**src/rtl/mem_port_arbiter_pkg.sv**
```systemverilog
// Shared types and constants for the IF/MEM memory port arbiter.
package mem_port_arbiter_pkg;

   typedef enum logic [2:0] {
      ST_IDLE,
      ST_IF_WAIT,
      ST_D_WAIT,
      ST_IF_RESP,
      ST_D_RESP
   } arb_state_e;

   localparam logic GRANT_IF = 1'b0;
   localparam logic GRANT_D  = 1'b1;

   localparam int          DEF_ADDR_W  = 32;
   localparam int          DEF_DATA_W  = 32;
   localparam int unsigned DEF_TIMEOUT = 255;

   // Counter width able to hold values 0..max_count.
   function automatic int unsigned timer_width(input int unsigned max_count);
      return $clog2(max_count + 1);
   endfunction

endpackage

```
**src/rtl/mem_port_arbiter_if.sv**
```systemverilog
// Request/acknowledge bus between the arbiter (master) and the unified memory (slave).
interface mem_port_arbiter_if
   import mem_port_arbiter_pkg::*;
#(
   parameter int ADDR_W = DEF_ADDR_W,
   parameter int DATA_W = DEF_DATA_W
);
   logic              mem_req;
   logic              mem_we;
   logic [ADDR_W-1:0] mem_addr;
   logic [DATA_W-1:0] mem_wdata;
   logic              mem_ack;
   logic [DATA_W-1:0] mem_rdata;

   modport master (
      output mem_req, mem_we, mem_addr, mem_wdata,
      input  mem_ack, mem_rdata
   );

   modport slave (
      input  mem_req, mem_we, mem_addr, mem_wdata,
      output mem_ack, mem_rdata
   );
endinterface

```
**src/rtl/mem_wait_timer.sv**
```systemverilog
// Counts cycles spent waiting for mem_ack; flags the cycle in which the wait budget runs out.
module mem_wait_timer
   import mem_port_arbiter_pkg::*;
#(
   parameter int unsigned TIMEOUT = DEF_TIMEOUT
) (
   input  logic clk,
   input  logic rst,
   input  logic clr_i,
   input  logic en_i,
   output logic timeout_o
);
   localparam int unsigned   CW   = timer_width(TIMEOUT);
   localparam logic [CW-1:0] LAST = CW'(TIMEOUT - 1);

   logic [CW-1:0] cnt_q;
   logic [CW-1:0] cnt_d;

   // Saturates at LAST so a stuck enable can never wrap back to zero.
   always_comb begin
      cnt_d = cnt_q;
      if (clr_i) begin
         cnt_d = '0;
      end else if (en_i && (cnt_q != LAST)) begin
         cnt_d = cnt_q + 1'b1;
      end
   end

   always_ff @(posedge clk) begin
      if (rst) begin
         cnt_q <= '0;
      end else begin
         cnt_q <= cnt_d;
      end
   end

   assign timeout_o = en_i && (cnt_q == LAST);

endmodule

```
**src/rtl/mem_port_arbiter.sv**
```systemverilog
// Arbitrates the single unified memory port between instruction fetch and the MEM stage,
// producing per-stage stalls, flush-based fetch cancellation and alternating tie-break.
module mem_port_arbiter
   import mem_port_arbiter_pkg::*;
#(
   parameter int          ADDR_W  = DEF_ADDR_W,
   parameter int          DATA_W  = DEF_DATA_W,
   parameter int unsigned TIMEOUT = DEF_TIMEOUT
) (
   input  logic              clk,
   input  logic              rst,
   input  logic              if_req,
   input  logic [ADDR_W-1:0] if_addr,
   input  logic              if_flush,
   output logic [DATA_W-1:0] if_rdata,
   output logic              if_stall,
   input  logic              d_rd,
   input  logic              d_wr,
   input  logic [ADDR_W-1:0] d_addr,
   input  logic [DATA_W-1:0] d_wdata,
   output logic [DATA_W-1:0] d_rdata,
   output logic              d_stall,
   input  logic              pipe_advance,
   output logic              bus_err,
   mem_port_arbiter_if.master mem
);
   arb_state_e        state_q, state_d;
   logic              mem_req_q, mem_req_d;
   logic              mem_we_q, mem_we_d;
   logic [ADDR_W-1:0] mem_addr_q, mem_addr_d;
   logic [DATA_W-1:0] mem_wdata_q, mem_wdata_d;
   logic [DATA_W-1:0] if_rdata_q, if_rdata_d;
   logic [DATA_W-1:0] d_rdata_q, d_rdata_d;
   logic              bus_err_q, bus_err_d;
   logic              if_served_q, if_served_d;
   logic              d_served_q, d_served_d;
   logic              drop_q, drop_d;
   logic              last_grant_q, last_grant_d;

   logic d_access;
   logic if_pend;
   logic d_pend;
   logic in_wait;
   logic drop_now;
   logic wait_done;
   logic timeout;

   assign d_access  = d_rd | d_wr;
   assign if_pend   = if_req & ~if_served_q & ~if_flush;
   assign d_pend    = d_access & ~d_served_q;
   assign in_wait   = (state_q == ST_IF_WAIT) || (state_q == ST_D_WAIT);
   // A flush arriving in the same cycle as the ack must already discard the word.
   assign drop_now  = drop_q | ((state_q == ST_IF_WAIT) & if_flush);
   assign wait_done = mem.mem_ack | timeout;

   mem_wait_timer #(
      .TIMEOUT (TIMEOUT)
   ) u_wait_timer (
      .clk       (clk),
      .rst       (rst),
      .clr_i     (~in_wait),
      .en_i      (in_wait),
      .timeout_o (timeout)
   );

   always_comb begin
      state_d      = state_q;
      mem_req_d    = mem_req_q;
      mem_we_d     = mem_we_q;
      mem_addr_d   = mem_addr_q;
      mem_wdata_d  = mem_wdata_q;
      if_rdata_d   = if_rdata_q;
      d_rdata_d    = d_rdata_q;
      bus_err_d    = bus_err_q;
      if_served_d  = if_served_q;
      d_served_d   = d_served_q;
      drop_d       = drop_q;
      last_grant_d = last_grant_q;

      case (state_q)
         ST_IDLE: begin
            if (d_pend && (!if_pend || (last_grant_q == GRANT_IF))) begin
               mem_req_d    = 1'b1;
               mem_we_d     = d_wr;
               mem_addr_d   = d_addr;
               mem_wdata_d  = d_wdata;
               last_grant_d = GRANT_D;
               state_d      = ST_D_WAIT;
            end else if (if_pend) begin
               mem_req_d    = 1'b1;
               mem_we_d     = 1'b0;
               mem_addr_d   = if_addr;
               last_grant_d = GRANT_IF;
               state_d      = ST_IF_WAIT;
            end
         end
         ST_IF_WAIT: begin
            drop_d = drop_now;
            if (wait_done) begin
               mem_req_d = 1'b0;
               mem_we_d  = 1'b0;
               bus_err_d = bus_err_q | ~mem.mem_ack;
               if (!drop_now) begin
                  if_rdata_d = mem.mem_ack ? mem.mem_rdata : '0;
               end
               state_d = ST_IF_RESP;
            end
         end
         ST_D_WAIT: begin
            if (wait_done) begin
               mem_req_d = 1'b0;
               mem_we_d  = 1'b0;
               bus_err_d = bus_err_q | ~mem.mem_ack;
               d_rdata_d = mem.mem_ack ? mem.mem_rdata : '0;
               state_d   = ST_D_RESP;
            end
         end
         ST_IF_RESP: begin
            if (drop_q) begin
               drop_d = 1'b0;
            end else begin
               if_served_d = 1'b1;
            end
            state_d = ST_IDLE;
         end
         ST_D_RESP: begin
            d_served_d = 1'b1;
            state_d    = ST_IDLE;
         end
         default: begin
            state_d = ST_IDLE;
         end
      endcase

      // An advancing pipeline has consumed the served word, so the flag belongs to the old access.
      if (if_flush || pipe_advance) begin
         if_served_d = 1'b0;
      end
      if (pipe_advance) begin
         d_served_d = 1'b0;
      end
   end

   always_ff @(posedge clk) begin
      if (rst) begin
         state_q      <= ST_IDLE;
         mem_req_q    <= 1'b0;
         mem_we_q     <= 1'b0;
         mem_addr_q   <= '0;
         mem_wdata_q  <= '0;
         if_rdata_q   <= '0;
         d_rdata_q    <= '0;
         bus_err_q    <= 1'b0;
         if_served_q  <= 1'b0;
         d_served_q   <= 1'b0;
         drop_q       <= 1'b0;
         last_grant_q <= GRANT_IF;
      end else begin
         state_q      <= state_d;
         mem_req_q    <= mem_req_d;
         mem_we_q     <= mem_we_d;
         mem_addr_q   <= mem_addr_d;
         mem_wdata_q  <= mem_wdata_d;
         if_rdata_q   <= if_rdata_d;
         d_rdata_q    <= d_rdata_d;
         bus_err_q    <= bus_err_d;
         if_served_q  <= if_served_d;
         d_served_q   <= d_served_d;
         drop_q       <= drop_d;
         last_grant_q <= last_grant_d;
      end
   end

   assign if_stall = if_req & ~if_served_q & ~((state_q == ST_IF_RESP) & ~drop_q);
   assign d_stall  = d_access & ~d_served_q & ~(state_q == ST_D_RESP);

   assign if_rdata      = if_rdata_q;
   assign d_rdata       = d_rdata_q;
   assign bus_err       = bus_err_q;
   assign mem.mem_req   = mem_req_q;
   assign mem.mem_we    = mem_we_q;
   assign mem.mem_addr  = mem_addr_q;
   assign mem.mem_wdata = mem_wdata_q;

endmodule

```
**src/flat_wrapper.sv**
```systemverilog
// flat-port wrapper written by rule: the top's interface ports become plain ports
module mem_port_arbiter_flat import mem_port_arbiter_pkg::*;
#(
   parameter int          ADDR_W  = DEF_ADDR_W,
   parameter int          DATA_W  = DEF_DATA_W,
   parameter int unsigned TIMEOUT = DEF_TIMEOUT
)
  (clk, rst, if_req, if_addr, if_flush, if_rdata, if_stall, d_rd, d_wr, d_addr, d_wdata, d_rdata, d_stall, pipe_advance, bus_err, mem_mem_req, mem_mem_we, mem_mem_addr, mem_mem_wdata, mem_mem_ack, mem_mem_rdata);
  mem_port_arbiter_if #(.ADDR_W(ADDR_W), .DATA_W(DATA_W)) mem_i ();
  input  logic clk;
  input  logic rst;
  input  logic if_req;
  input  logic [ADDR_W-1:0] if_addr;
  input  logic if_flush;
  output logic [DATA_W-1:0] if_rdata;
  output logic if_stall;
  input  logic d_rd;
  input  logic d_wr;
  input  logic [ADDR_W-1:0] d_addr;
  input  logic [DATA_W-1:0] d_wdata;
  output logic [DATA_W-1:0] d_rdata;
  output logic d_stall;
  input  logic pipe_advance;
  output logic bus_err;
  output wire logic [$bits(mem_i.mem_req)-1:0] mem_mem_req;
  output wire logic [$bits(mem_i.mem_we)-1:0] mem_mem_we;
  output wire logic [$bits(mem_i.mem_addr)-1:0] mem_mem_addr;
  output wire logic [$bits(mem_i.mem_wdata)-1:0] mem_mem_wdata;
  input wire logic [$bits(mem_i.mem_ack)-1:0] mem_mem_ack;
  input wire logic [$bits(mem_i.mem_rdata)-1:0] mem_mem_rdata;
  assign mem_mem_req = mem_i.mem_req;
  assign mem_mem_we = mem_i.mem_we;
  assign mem_mem_addr = mem_i.mem_addr;
  assign mem_mem_wdata = mem_i.mem_wdata;
  assign mem_i.mem_ack = mem_mem_ack;
  assign mem_i.mem_rdata = mem_mem_rdata;
  mem_port_arbiter #(.ADDR_W(ADDR_W), .DATA_W(DATA_W), .TIMEOUT(TIMEOUT)) u_core (.clk(clk), .rst(rst), .if_req(if_req), .if_addr(if_addr), .if_flush(if_flush), .if_rdata(if_rdata), .if_stall(if_stall), .d_rd(d_rd), .d_wr(d_wr), .d_addr(d_addr), .d_wdata(d_wdata), .d_rdata(d_rdata), .d_stall(d_stall), .pipe_advance(pipe_advance), .bus_err(bus_err), .mem(mem_i));
endmodule
```
**config.mk**
```make
export PLATFORM = ihp-sg13g2
export DESIGN_NAME = mem_port_arbiter_flat
export DESIGN_NICKNAME = d
export VERILOG_FILES = /design/src/rtl/mem_port_arbiter_pkg.sv /design/src/rtl/mem_port_arbiter_if.sv /design/src/rtl/mem_wait_timer.sv /design/src/rtl/mem_port_arbiter.sv /design/src/flat_wrapper.sv
export SDC_FILE = /design/constraint.sdc
export NUM_CORES = 1
export LEC_CHECK = 0
export ABC_CLOCK_PERIOD_IN_PS = 3100
export BUFFER_PORTS_ARGS = -buffer_cell sg13g2_buf_2
export CORE_MARGIN = 17
export CORE_UTILIZATION = 56
export CTS_BUF_LIST = sg13g2_buf_4 sg13g2_buf_8
export CTS_CLUSTER_SIZE = 8
export DETAILED_ROUTE_END_ITERATION = 12
export PLACE_DENSITY = 0.95
export REMOVE_ABC_BUFFERS = 1
export SYNTH_ARGS = -nofsm -noshare
export SYNTH_HDL_FRONTEND = slang
export SYNTH_SLANG_ARGS = --single-unit
```
**constraint.sdc**
```tcl
create_clock -name clk -period 3.1 [get_ports clk]
set_clock_uncertainty 0.15 [all_clocks]
set_input_delay 0.155 -clock clk [delete_from_list [all_inputs] [get_ports clk]]
set_output_delay 0.155 -clock clk [all_outputs]
set_load 0.005 [all_outputs]
```
==> results.py, run 1 <==
metrics = {
    "synth": {
        "syn_inst": 709,
        "ys_ff_latch": 146,
        "synth_warnings": 1,
        "syn_area_per_cell_um2": 17.69,
        "synth_cell_types": 34,
        "syn_area_mm2": 0.01254,
        "yosysSeqAreaShare_pct": 57.04,
    },
    "place": {
        "io_buffers": 268,
        "place.gp.congestion": 0.5865,
        "dp_hpwl_um": 23370,
        "place_inst": 1127,
        "dp_slack_ns": 1.296,
    },
    "worst_setup_path": {
        "crit_path_start_kind": "input pin",
        "crit_fanout": 8,
        "criticalPathCategory": "input pin to flop",
        "critPathRequiredTime_ns": 3.10,
        "end_kind": "flop",
        "cp.arrival_ns": 2.38,
        "r2r_slack_ns": 0.86,
    },
    "floorplan": {
        "core-area_mm2": 0.02201,
        "die-area_mm2": 0.03372,
        "io_pins": 269,
        "die_h_um": 183.6,
        "die_w_um": 183.6,
        "placementRows": 39,
        "taps": 0,
        "initial_core_util_pct": 56.98,
    },
    "global_route": {
        "grt_pass1_vias": 7317,
        "gr-total-overflow": 0,
        "grt_pass1_wl_um": 60140,
        "grt_max_degree": 17,
        "grt.total_usage_pct": 16.19,
        "grt_antenna_before_repair": 0,
    },
    "power_and_ir_drop": {
        "ir_drop_v": 0.008306,
        "netSwitchingFraction_pct": 24.33,
        "seq_power_share_pct": 50.4,
        "power_density_mw_per_mm2": 334.2,
        "leakage_nw": 411.2,
        "p_clk_share_pct": 29.6,
        "p_sw_mw": 1.509,
        "power_frac_comb_pct": 20.0,
        "power.total_mw": 6.201,
        "p_int_mw": 4.692,
    },
    "detailed_routing": {
        "wl_per_cell_um": 31.91,
        "vias_per_cell": 5.965,
        "drc": 0,
        "wirelength_um": 41160,
        "vias": 7695,
        "drt_iter0_markers": 701,
        "ant_nets": 0,
        "first_pass_iters": 5,
    },
    "timing": {
        "finalCriticalPeriod_ns": 2.388,
        "relSlewSlack_pct": 85.27,
        "layout_worst_path_cycle_share_pct": 77.04,
        "fmax_ghz": 0.4187,
        "worstMarginPinSlew_ns": 0.3694,
        "drv_fanout": 1,
        "worst_slack_ns": 0.7119,
        "hold_viol_final": 0,
        "setup_viol": 0,
        "drv_slew": 0,
        "tns_ns": 0,
        "hold_ws_ns": 0.02152,
        "rsz0062_at_grt": "false",
    },
    "clocking": {
        "clock_path_buffers": 3,
        "cts_tree": "built",
        "clkLatencyLatePin_ns": 0.31,
        "path_clk_slew_ns": 0.03,
        "h-tree-depth": 5,
        "cts_made_buffers": 49,
        "cts-root-buf": "buf_8",
        "clock_sinks": 146,
    },
    "cells_and_area": {
        "drive_gt1_share_pct": 25.12,
        "finalNonFillerCells": 1290,
        "n_antenna_cell": 0,
        "syn2layout_area_growth_pct": 47.95,
        "nets": 1414,
    },
    "status": {
        "status": "finished with violations",
        "violations": "fanout limit",
    },
    "run": {
        "cap_violations": 0,
    },
    "min_path": {
        "hp-class": "input pin to flop",
    },
}
## repair_timing
action | in CTS | in global routing
hold buffers | 100 | 0
setup buffers | 0 | 0
endpoints found under the hold margin | 119 | 0
gates resized for setup | 0 | 0
endpoints found under the setup margin | 0 | 0
## metrics by stage
stage                     util [%]  cell area, um^2
final                        84.30            18550
after global routing         84.30            18550
after CTS                    84.30            18550
after detailed placement     71.28            15690
after global placement       71.28            15690
after floorplan                  -            12840
## path summary, 6_finish.rpt
kind	startpoint	to	depth (start not counted)
hold / removal	if_addr[0]	u_core.mem.mem_addr[0]$_SDFFE_PP0P_	4
setup reg to reg	u_core.last_grant_q$_SDFFE_PP0P_	u_core.mem.mem_addr[27]$_SDFFE_PP0P_	9
hold reg to reg	u_core.if_rdata[3]$_SDFFE_PP0P_	u_core.if_rdata[3]$_SDFFE_PP0P_	2
setup / recovery	d_wr	u_core.mem.mem_addr[27]$_SDFFE_PP0P_	11
## layer usage
layer	vias to the layer above	wire, um	GRT usage [%]
Metal3	601	15090	20.27
Metal2	3675	21420	45.66
Metal5	-	60	0.07307
Metal4	4	4591	1.993
Metal1	3415	-	-
## cell usage in the layout, fill, tap and decap left out, types with 34 or more instances in the layout
master	n
tiehi	146
a21oi_1	42
nand2_1	101
o21ai_1	34
nor2_1	112
buf_1	58
buf_2	268
nor3_1	34
a21o_1	34
dlygate4sd3_1	100
inv_1	55
buf_8	49
nand2b_1	34
dfrbpq_1	146
## state kept, by name, indices dropped and copies added, names as in the netlist
| signal | flops |
|---|---|
| u_core.d_rdata | 32 |
| u_core.if_rdata | 32 |
| u_core.mem.mem_addr | 32 |
| u_core.mem.mem_wdata | 32 |
| u_core.u_wait_timer.cnt_q | 8 |
| u_core.state_q | 3 |
| u_core.bus_err | 1 |
| u_core.d_served_q | 1 |
| u_core.drop_q | 1 |
| u_core.if_served_q | 1 |
| u_core.last_grant_q | 1 |
| u_core.mem.mem_req | 1 |
| u_core.mem.mem_we | 1 |
## critical path, stage by stage
cell	delay [ns]
dlygate4sd3_1	0.38
buf_2	0.11
inv_1	0.05
a221oi_1	0.19
buf_1	0.24
buf_1	0.23
buf_1	0.28
mux2_1	0.16
dlygate4sd3_1	0.37
nor2_1	0.05
nor3_1	0.17
## synthesized netlist by cell type, drive strengths merged
library cell  count  share of area, %
a221oi            3              0.35
and3              1              0.10
nand3             4              0.29
and2              3              0.22
or4               1              0.12
nand2           103               6.0
nor2b             9              0.65
nand4             1             0.087
o21ai            34               2.5
buf              53               6.0
a21o             34               3.4
mux2             32               4.6
dfrbpq          146                57
a22oi             2              0.17
nor3             35               2.6
nor4              3              0.43
a21oi            43               3.2
tiehi             1             0.058
inv              41               1.8
nand3b            2              0.20
xnor2             5              0.58
nand2b           34               2.5
xor2              3              0.35
nor2            113               6.6
or2               3              0.22
## logic make-up after synthesis
group	after synthesis	share of synthesized area [%]
and+or+nand+nor	312	19.95
other	1	0.05788
xor gates and xnor gates	8	0.9261
buffers and inverters	94	7.814
AOI/OAI and AO/OA	116	9.578
DFF	146	57.04
muxes	32	4.630
## power groups by stage
stage / registers [mW] / logic [mW] / clock network (mW)
2_1_floorplan: 3.10 / 0.523 / 0
3_3_place_gp: 3.10 / 0.995 / 0
3_5_place_dp: 3.12 / 1.03 / 0
4_1_cts: 3.10 / 1.14 / 1.79
5_1_grt: 3.14 / 1.34 / 1.92
6_report: 3.12 / 1.24 / 1.83
## area by class of cell
type,instances,area [um^2]
tie cells,146,1060
inverters,41,223.2
repair buffers,426,4485
clock buffers,49,1156
flip-flops and latches,146,7152
multi-input cells,468,4400
clock inverters,14,76.20
fillers,620,3455
Note: power is estimated with default switching activity, not from simulation.
==> inputs of run 2 (changes only) <==
--- a/config.mk
+++ b/config.mk
@@ -5,14 +5,14 @@
 export SDC_FILE = /design/constraint.sdc
 export NUM_CORES = 1
 export LEC_CHECK = 0
-export ABC_CLOCK_PERIOD_IN_PS = 3100
+export ABC_CLOCK_PERIOD_IN_PS = 2300
 export BUFFER_PORTS_ARGS = -buffer_cell sg13g2_buf_2
 export CORE_MARGIN = 17
-export CORE_UTILIZATION = 56
+export CORE_UTILIZATION = 52
 export CTS_BUF_LIST = sg13g2_buf_4 sg13g2_buf_8
 export CTS_CLUSTER_SIZE = 8
 export DETAILED_ROUTE_END_ITERATION = 12
-export PLACE_DENSITY = 0.95
+export PLACE_DENSITY = 0.94
 export REMOVE_ABC_BUFFERS = 1
 export SYNTH_ARGS = -nofsm -noshare
 export SYNTH_HDL_FRONTEND = slang
==> constraint.sdc (replaced) <==
create_clock -name clk -period 2.3 [get_ports clk]
set_clock_uncertainty 0.15 [all_clocks]
set_input_delay 0.115 -clock clk [delete_from_list [all_inputs] [get_ports clk]]
set_output_delay 0.115 -clock clk [all_outputs]
set_load 0.005 [all_outputs]
==> run 2 against run 1 <==
- the flow still finishes with violations (fanout limit)
- sequential power up 35%
- die area is 6.2% higher
- first-iteration DRC count up 15%
- sequential share of layout area down 1.2 points
- global-route usage decreased by 0.82 points
- design area up 3.1%
- largest power group unchanged
- critical path type unchanged
==> results.py, run 2 (synthesized netlist as in run 1, its figures left out) <==
metrics = {
    "status": {
        "status": "finished with violations",
        "violations": "fanout limit",
    },
    "place": {
        "place.gp.congestion": 0.5799,
        "dp_slack_ns": 0.4803,
        "post_dp_cell_area_mm2": 0.01571,
        "io_buffers": 268,
        "place_inst": 1130,
        "dp_hpwl_um": 23910,
    },
    "cells_and_area": {
        "fillers": 716,
        "final_cell_mix": "buf_2, dfrbpq_1, tiehi",
        "drive_gt1_share_pct": 24.70,
        "finalNonFillerCells": 1328,
        "fin_area_mm2": 0.01913,
        "final_common_cell": "buf_2",
        "final_util_pct": 81.84,
        "syn2layout_area_growth_pct": 52.53,
        "nets": 1452,
        "n_antenna_cell": 0,
    },
    "timing": {
        "worst_slack_ns": 0.01574,
        "fmax_ghz": 0.4378,
        "setup_viol": 0,
        "worstMarginPinSlew_ns": 0.4790,
        "hold_viol_final": 0,
        "finalCriticalPeriod_ns": 2.284,
        "relSlewSlack_pct": 80.90,
        "layout_worst_path_cycle_share_pct": 99.32,
        "drv_fanout": 1,
        "drv_slew": 0,
        "hold_ws_ns": 0.04888,
    },
    "detailed_routing": {
        "vias_per_cell": 5.944,
        "first_pass_iters": 5,
        "metal3_wirelength_um": 15500,
        "drc": 0,
        "wirelength_um": 42650,
        "wl_per_cell_um": 32.12,
        "vias": 7893,
        "drt_iter0_markers": 808,
        "wl_metal4_um": 5322,
        "ant_nets": 0,
        "wl_metal2_um": 21800,
    },
    "power_and_ir_drop": {
        "power_density_mw_per_mm2": 442.8,
        "ir_drop_v": 0.007303,
        "leakage_nw": 466.4,
    },
    "min_path": {
        "hp-start": "if_addr[10]",
        "min_path_cells": 4,
        "hp-class": "input pin to flop",
        "hold_end": "u_core.mem.mem_addr[10]$_SDFFE_PP0P_",
    },
    "worst_setup_path": {
        "r2r-end": "u_core.mem.mem_addr[17]$_SDFFE_PP0P_",
        "r2r_slack_ns": 0.12,
        "critPathRequiredTime_ns": 2.28,
        "max_stage_delay_ns": 0.37,
        "cp.arrival_ns": 2.26,
        "end_kind": "flop",
        "crit_fanout": 8,
        "reg2reg_from": "u_core.last_grant_q$_SDFFE_PP0P_",
        "criticalPathCategory": "input pin to flop",
        "cpMaxStageDelayCell": "dlygate4sd3_1",
        "crit_path_start_kind": "input pin",
        "crit_chain": "dlygate4sd3_1, buf_2, nor2b_1, a221oi_1, buf_2, buf_1, buf_1, mux2_1, dlygate4sd3_1, nor2_1, nor3_1",
        "reg2reg_depth": 9,
    },
    "global_route": {
        "grt_pass1_wl_um": 60920,
        "grt.total_usage_pct": 15.38,
        "grt_antenna_before_repair": 0,
        "gr-total-overflow": 0,
        "grt_max_degree": 17,
        "grt_pass1_vias": 7484,
    },
    "clocking": {
        "clock_sinks": 146,
        "cts_resized": 0,
        "h-tree-depth": 5,
        "clock_path_buffers": 3,
        "cts_tree": "built",
        "cts_made_buffers": 49,
        "cts-root-buf": "buf_8",
        "clkLatencyLatePin_ns": 0.30,
        "path_clk_slew_ns": 0.03,
    },
    "floorplan": {
        "core-area_mm2": 0.02337,
        "placementRows": 40,
        "initial_core_util_pct": 53.66,
        "io_pins": 269,
        "die_h_um": 189.3,
        "die-area_mm2": 0.03583,
        "die_w_um": 189.3,
        "taps": 0,
    },
    "run": {
        "cap_violations": 0,
    },
}
==> run 2: cell type report <==
cell class | instances | area [um^2] | share of cell area (%)
flip-flops and latches | 146 | 7152 | 37.40
repair buffers | 464 | 5059 | 26.45
multi-input cells | 468 | 4400 | 23.01
clock buffers | 49 | 1156 | 6.043
tie cells | 146 | 1060 | 5.540
inverters | 41 | 223.2 | 1.167
clock inverters | 14 | 76.20 | 0.3984
==> run 2: critical path, delay by kind of cell <==
kind / cells / cell delay (ns)
buffers and inverters: 6 / 1.50
multiplexers: 1 / 0.17
AO/OA/AOI/OAI: 1 / 0.16
AND/OR/NAND/NOR: 3 / 0.32
==> run 2: report_power, final <==
group | total, mW | switching (mW) | internal [mW]
clock | 2.46 | 0.883 | 1.58
combinational | 1.79 | 1.01 | 0.781
sequential | 4.22 | 0.198 | 4.02
total | 8.47 | 2.09 | 6.38
==> run 2: per-layer routing <==
layer	vias to the layer above	global-route usage, %	share of wire [%]
Metal1	3498	-	-
Metal2	3739	42.08	51
Metal3	646	19.21	36
Metal4	10	3.341	12
Metal5	-	0	0.073
==> run 2: worst max path at each step <==
stage / start / end / slack [ns] / cells after the start
after floorplan: u_core.last_grant_q$_SDFFE_PP0P_ / u_core.mem.mem_wdata[0]$_SDFFE_PP0P_ / -0.89 / 5
after global placement: if_req / u_core.mem.mem_addr[17]$_SDFFE_PP0P_ / 0.63 / 8
after detailed placement: if_req / u_core.mem.mem_addr[8]$_SDFFE_PP0P_ / 0.48 / 8
after CTS: d_wr / u_core.mem.mem_addr[8]$_SDFFE_PP0P_ / 0.06 / 10
after global routing: if_flush / u_core.mem.mem_addr[27]$_SDFFE_PP0P_ / -0.05 / 11
final: if_flush / u_core.mem.mem_addr[17]$_SDFFE_PP0P_ / 0.02 / 11
==> run 2: what timing repair did <==
action	CTS	global route
setup endpoints to repair	0	18
hold buffers	130	2
setup buffers	0	3
hold endpoints to repair	132	1
==> run 2: metrics by stage <==
stage | setup TNS, ns | total power [mW]
after detailed placement | 0 | 5.605
after floorplan | -42.34 | 4.890
after global placement | 0 | 5.532
final | 0 | 8.469
after global routing | -0.06369 | 8.726
after CTS | 0 | 8.199
==> inputs of run 3 (changes only) <==
--- a/config.mk
+++ b/config.mk
@@ -12,7 +12,7 @@
 export CTS_BUF_LIST = sg13g2_buf_4 sg13g2_buf_8
 export CTS_CLUSTER_SIZE = 8
 export DETAILED_ROUTE_END_ITERATION = 12
-export PLACE_DENSITY = 0.94
+export PLACE_DENSITY = 0.83
 export REMOVE_ABC_BUFFERS = 1
 export SYNTH_ARGS = -nofsm -noshare
 export SYNTH_HDL_FRONTEND = slang
==> run 3 against run 2 <==
- the run still ends with fanout limit unresolved
- via count decreased by 6.3%
- sequential share of layout area increased by 0.15 points
- register-to-register slack improved by 0.11 ns
- critical path type unchanged
- worst hold slack got worse by 0.0076 ns
- total power decreased by 1.5%
- wire length decreased by 9.6%
- critical path depth decreased by 1
- die area unchanged
- global-route usage decreased by 1.3 points
==> results.py, run 3 (synthesized netlist as in run 1, its figures left out) <==
metrics = {
    "status": {
        "status": "finished with violations",
        "violations": "fanout limit",
    },
    "worst_setup_path": {
        "critPathRequiredTime_ns": 2.33,
        "end_kind": "flop",
        "max_stage_delay_ns": 0.40,
        "reg2reg_from": "u_core.last_grant_q$_SDFFE_PP0P_",
        "cp_top_family": "buffers and inverters",
        "endpoint": "u_core.mem.mem_addr[20]$_SDFFE_PP0P_",
        "r2r-end": "u_core.mem.mem_addr[20]$_SDFFE_PP0P_",
        "critical_path_depth": 10,
        "crit_path_start_kind": "input pin",
        "crit_fanout": 8,
        "cp.arrival_ns": 2.19,
        "startpoint": "d_wr",
        "cp_num_buf_inv": 6,
        "r2r_slack_ns": 0.23,
        "criticalPathCategory": "input pin to flop",
        "crit_chain": "dlygate4sd3_1, buf_2, inv_1, a221oi_1, buf_1, buf_1, mux2_1, dlygate4sd3_1, nor2_1, nor3_1",
        "reg2reg_depth": 8,
        "cpMaxStageDelayCell": "dlygate4sd3_1",
    },
    "detailed_routing": {
        "wirelength_um": 38570,
        "drt_iter0_markers": 713,
        "vias_per_cell": 5.597,
        "wl_metal4_um": 3230,
        "first_pass_iters": 5,
        "wl_metal2_um": 20080,
        "metal3_wirelength_um": 15270,
        "vias": 7399,
        "drc": 0,
        "ant_nets": 0,
        "wl_per_cell_um": 29.18,
    },
    "cells_and_area": {
        "final_util_pct": 81.52,
        "n_antenna_cell": 0,
        "syn2layout_area_growth_pct": 51.93,
        "final_common_cell": "buf_2",
        "drive_gt1_share_pct": 24.66,
        "final_cell_mix": "buf_2, dfrbpq_1, tiehi",
        "nets": 1446,
    },
    "global_route": {
        "use_metal2_pct": 36.64,
        "grt_most_used_layer": "Metal2",
        "grtUsagemetal3_pct": 19.90,
        "grt_use_metal4_pct": 2.025,
        "grt_pass1_wl_um": 56710,
        "gr-total-overflow": 0,
        "grt_pass1_vias": 7322,
        "grt_antenna_before_repair": 0,
        "grt.total_usage_pct": 14.09,
        "grt_max_degree": 17,
    },
    "clocking": {
        "path_clk_slew_ns": 0.03,
        "cts_made_buffers": 49,
        "clock_sinks": 146,
        "cts_tree": "built",
        "h-tree-depth": 5,
        "cts_setup_buffers": 0,
        "clock_path_buffers": 3,
        "clkLatencyLatePin_ns": 0.30,
        "cts-root-buf": "buf_8",
    },
    "place": {
        "place.gp.congestion": 0.5714,
        "io_buffers": 268,
        "dp_hpwl_um": 23190,
    },
    "timing": {
        "hold_viol_final": 0,
        "drv_slew": 0,
        "worstMarginPinSlew_ns": 0.4484,
        "fmax_ghz": 0.4622,
        "relSlewSlack_pct": 82.12,
        "hold_ws_ns": 0.04133,
        "rsz0062_at_grt": "false",
        "setup_viol": 0,
        "drv_fanout": 1,
        "layout_worst_path_cycle_share_pct": 94.07,
        "tns_ns": 0,
        "finalCriticalPeriod_ns": 2.164,
    },
    "run": {
        "cap_violations": 0,
    },
    "floorplan": {
        "die-area_mm2": 0.03583,
        "taps": 0,
        "die_h_um": 189.3,
        "core-area_mm2": 0.02337,
        "initial_core_util_pct": 53.66,
        "placementRows": 40,
        "io_pins": 269,
        "die_w_um": 189.3,
    },
    "power_and_ir_drop": {
        "leakage_nw": 455.6,
        "power_density_mw_per_mm2": 438.1,
        "ir_drop_v": 0.004581,
    },
    "min_path": {
        "hp-class": "input pin to flop",
        "hp-start": "d_addr[9]",
    },
}
[run 3: through the flow]
stage          setup slack, ns  power [mW]  area, um^2  instances
2_1_floorplan          -0.8936       4.890       12840        801
3_3_place_gp            0.7022       5.545       15710       1130
3_5_place_dp            0.6400       5.589       15710       1130
4_1_cts                 0.2040       8.163       19050       1322
5_1_grt                0.05281       8.639       19050       1322
6_report                0.1365       8.346       19050       1322
[run 3: power breakdown]
part	switching, mW	total (mW)	internal (mW)
clock	0.857	2.43	1.58
combinational	0.937	1.71	0.773
sequential	0.180	4.20	4.02
[run 3: per-layer routing]
| layer | share of wire, % | vias up |
|---|---|---|
| Metal1 | - | 3478 |
| Metal2 | 52 | 3495 |
| Metal3 | 40 | 426 |
| Metal4 | 8.4 | 0 |
| Metal5 | 0 | - |
[run 3: tightest hold or removal path, stage by stage]
cell	delay [ns]
buf_2	0.06
mux2_1	0.12
nor2_1	0.09
nor3_1	0.07
[run 3: layout make-up]
| cell class | count | area, um^2 |
|---|---|---|
| Fill cell | 796 | 4318 |
| Multi-Input combinational cell | 468 | 4400 |
| Sequential cell | 146 | 7152 |
| Tie cell | 146 | 1060 |
| Timing Repair Buffer | 458 | 4984 |
| Clock buffer | 49 | 1156 |
| Inverter | 41 | 223.2 |
| Clock inverter | 14 | 76.20 |
[run 3: how the worst min path moves through the flow]
stage | endpoint | cells after the start
3_5_place_dp | u_core.d_served_q$_SDFFE_PP0P_ | 2
3_3_place_gp | u_core.d_served_q$_SDFFE_PP0P_ | 2
6_report | u_core.mem.mem_addr[9]$_SDFFE_PP0P_ | 4
2_1_floorplan | u_core.mem.mem_wdata[0]$_SDFFE_PP0P_ | 1
4_1_cts | u_core.mem.mem_addr[16]$_SDFFE_PP0P_ | 4
5_1_grt | u_core.mem.mem_addr[9]$_SDFFE_PP0P_ | 4
[run 3: timing repair]
item	CTS	global route
endpoints found under the hold margin	132	0
endpoints found under the setup margin	0	4
gates resized for setup	0	2
hold buffers	129	0
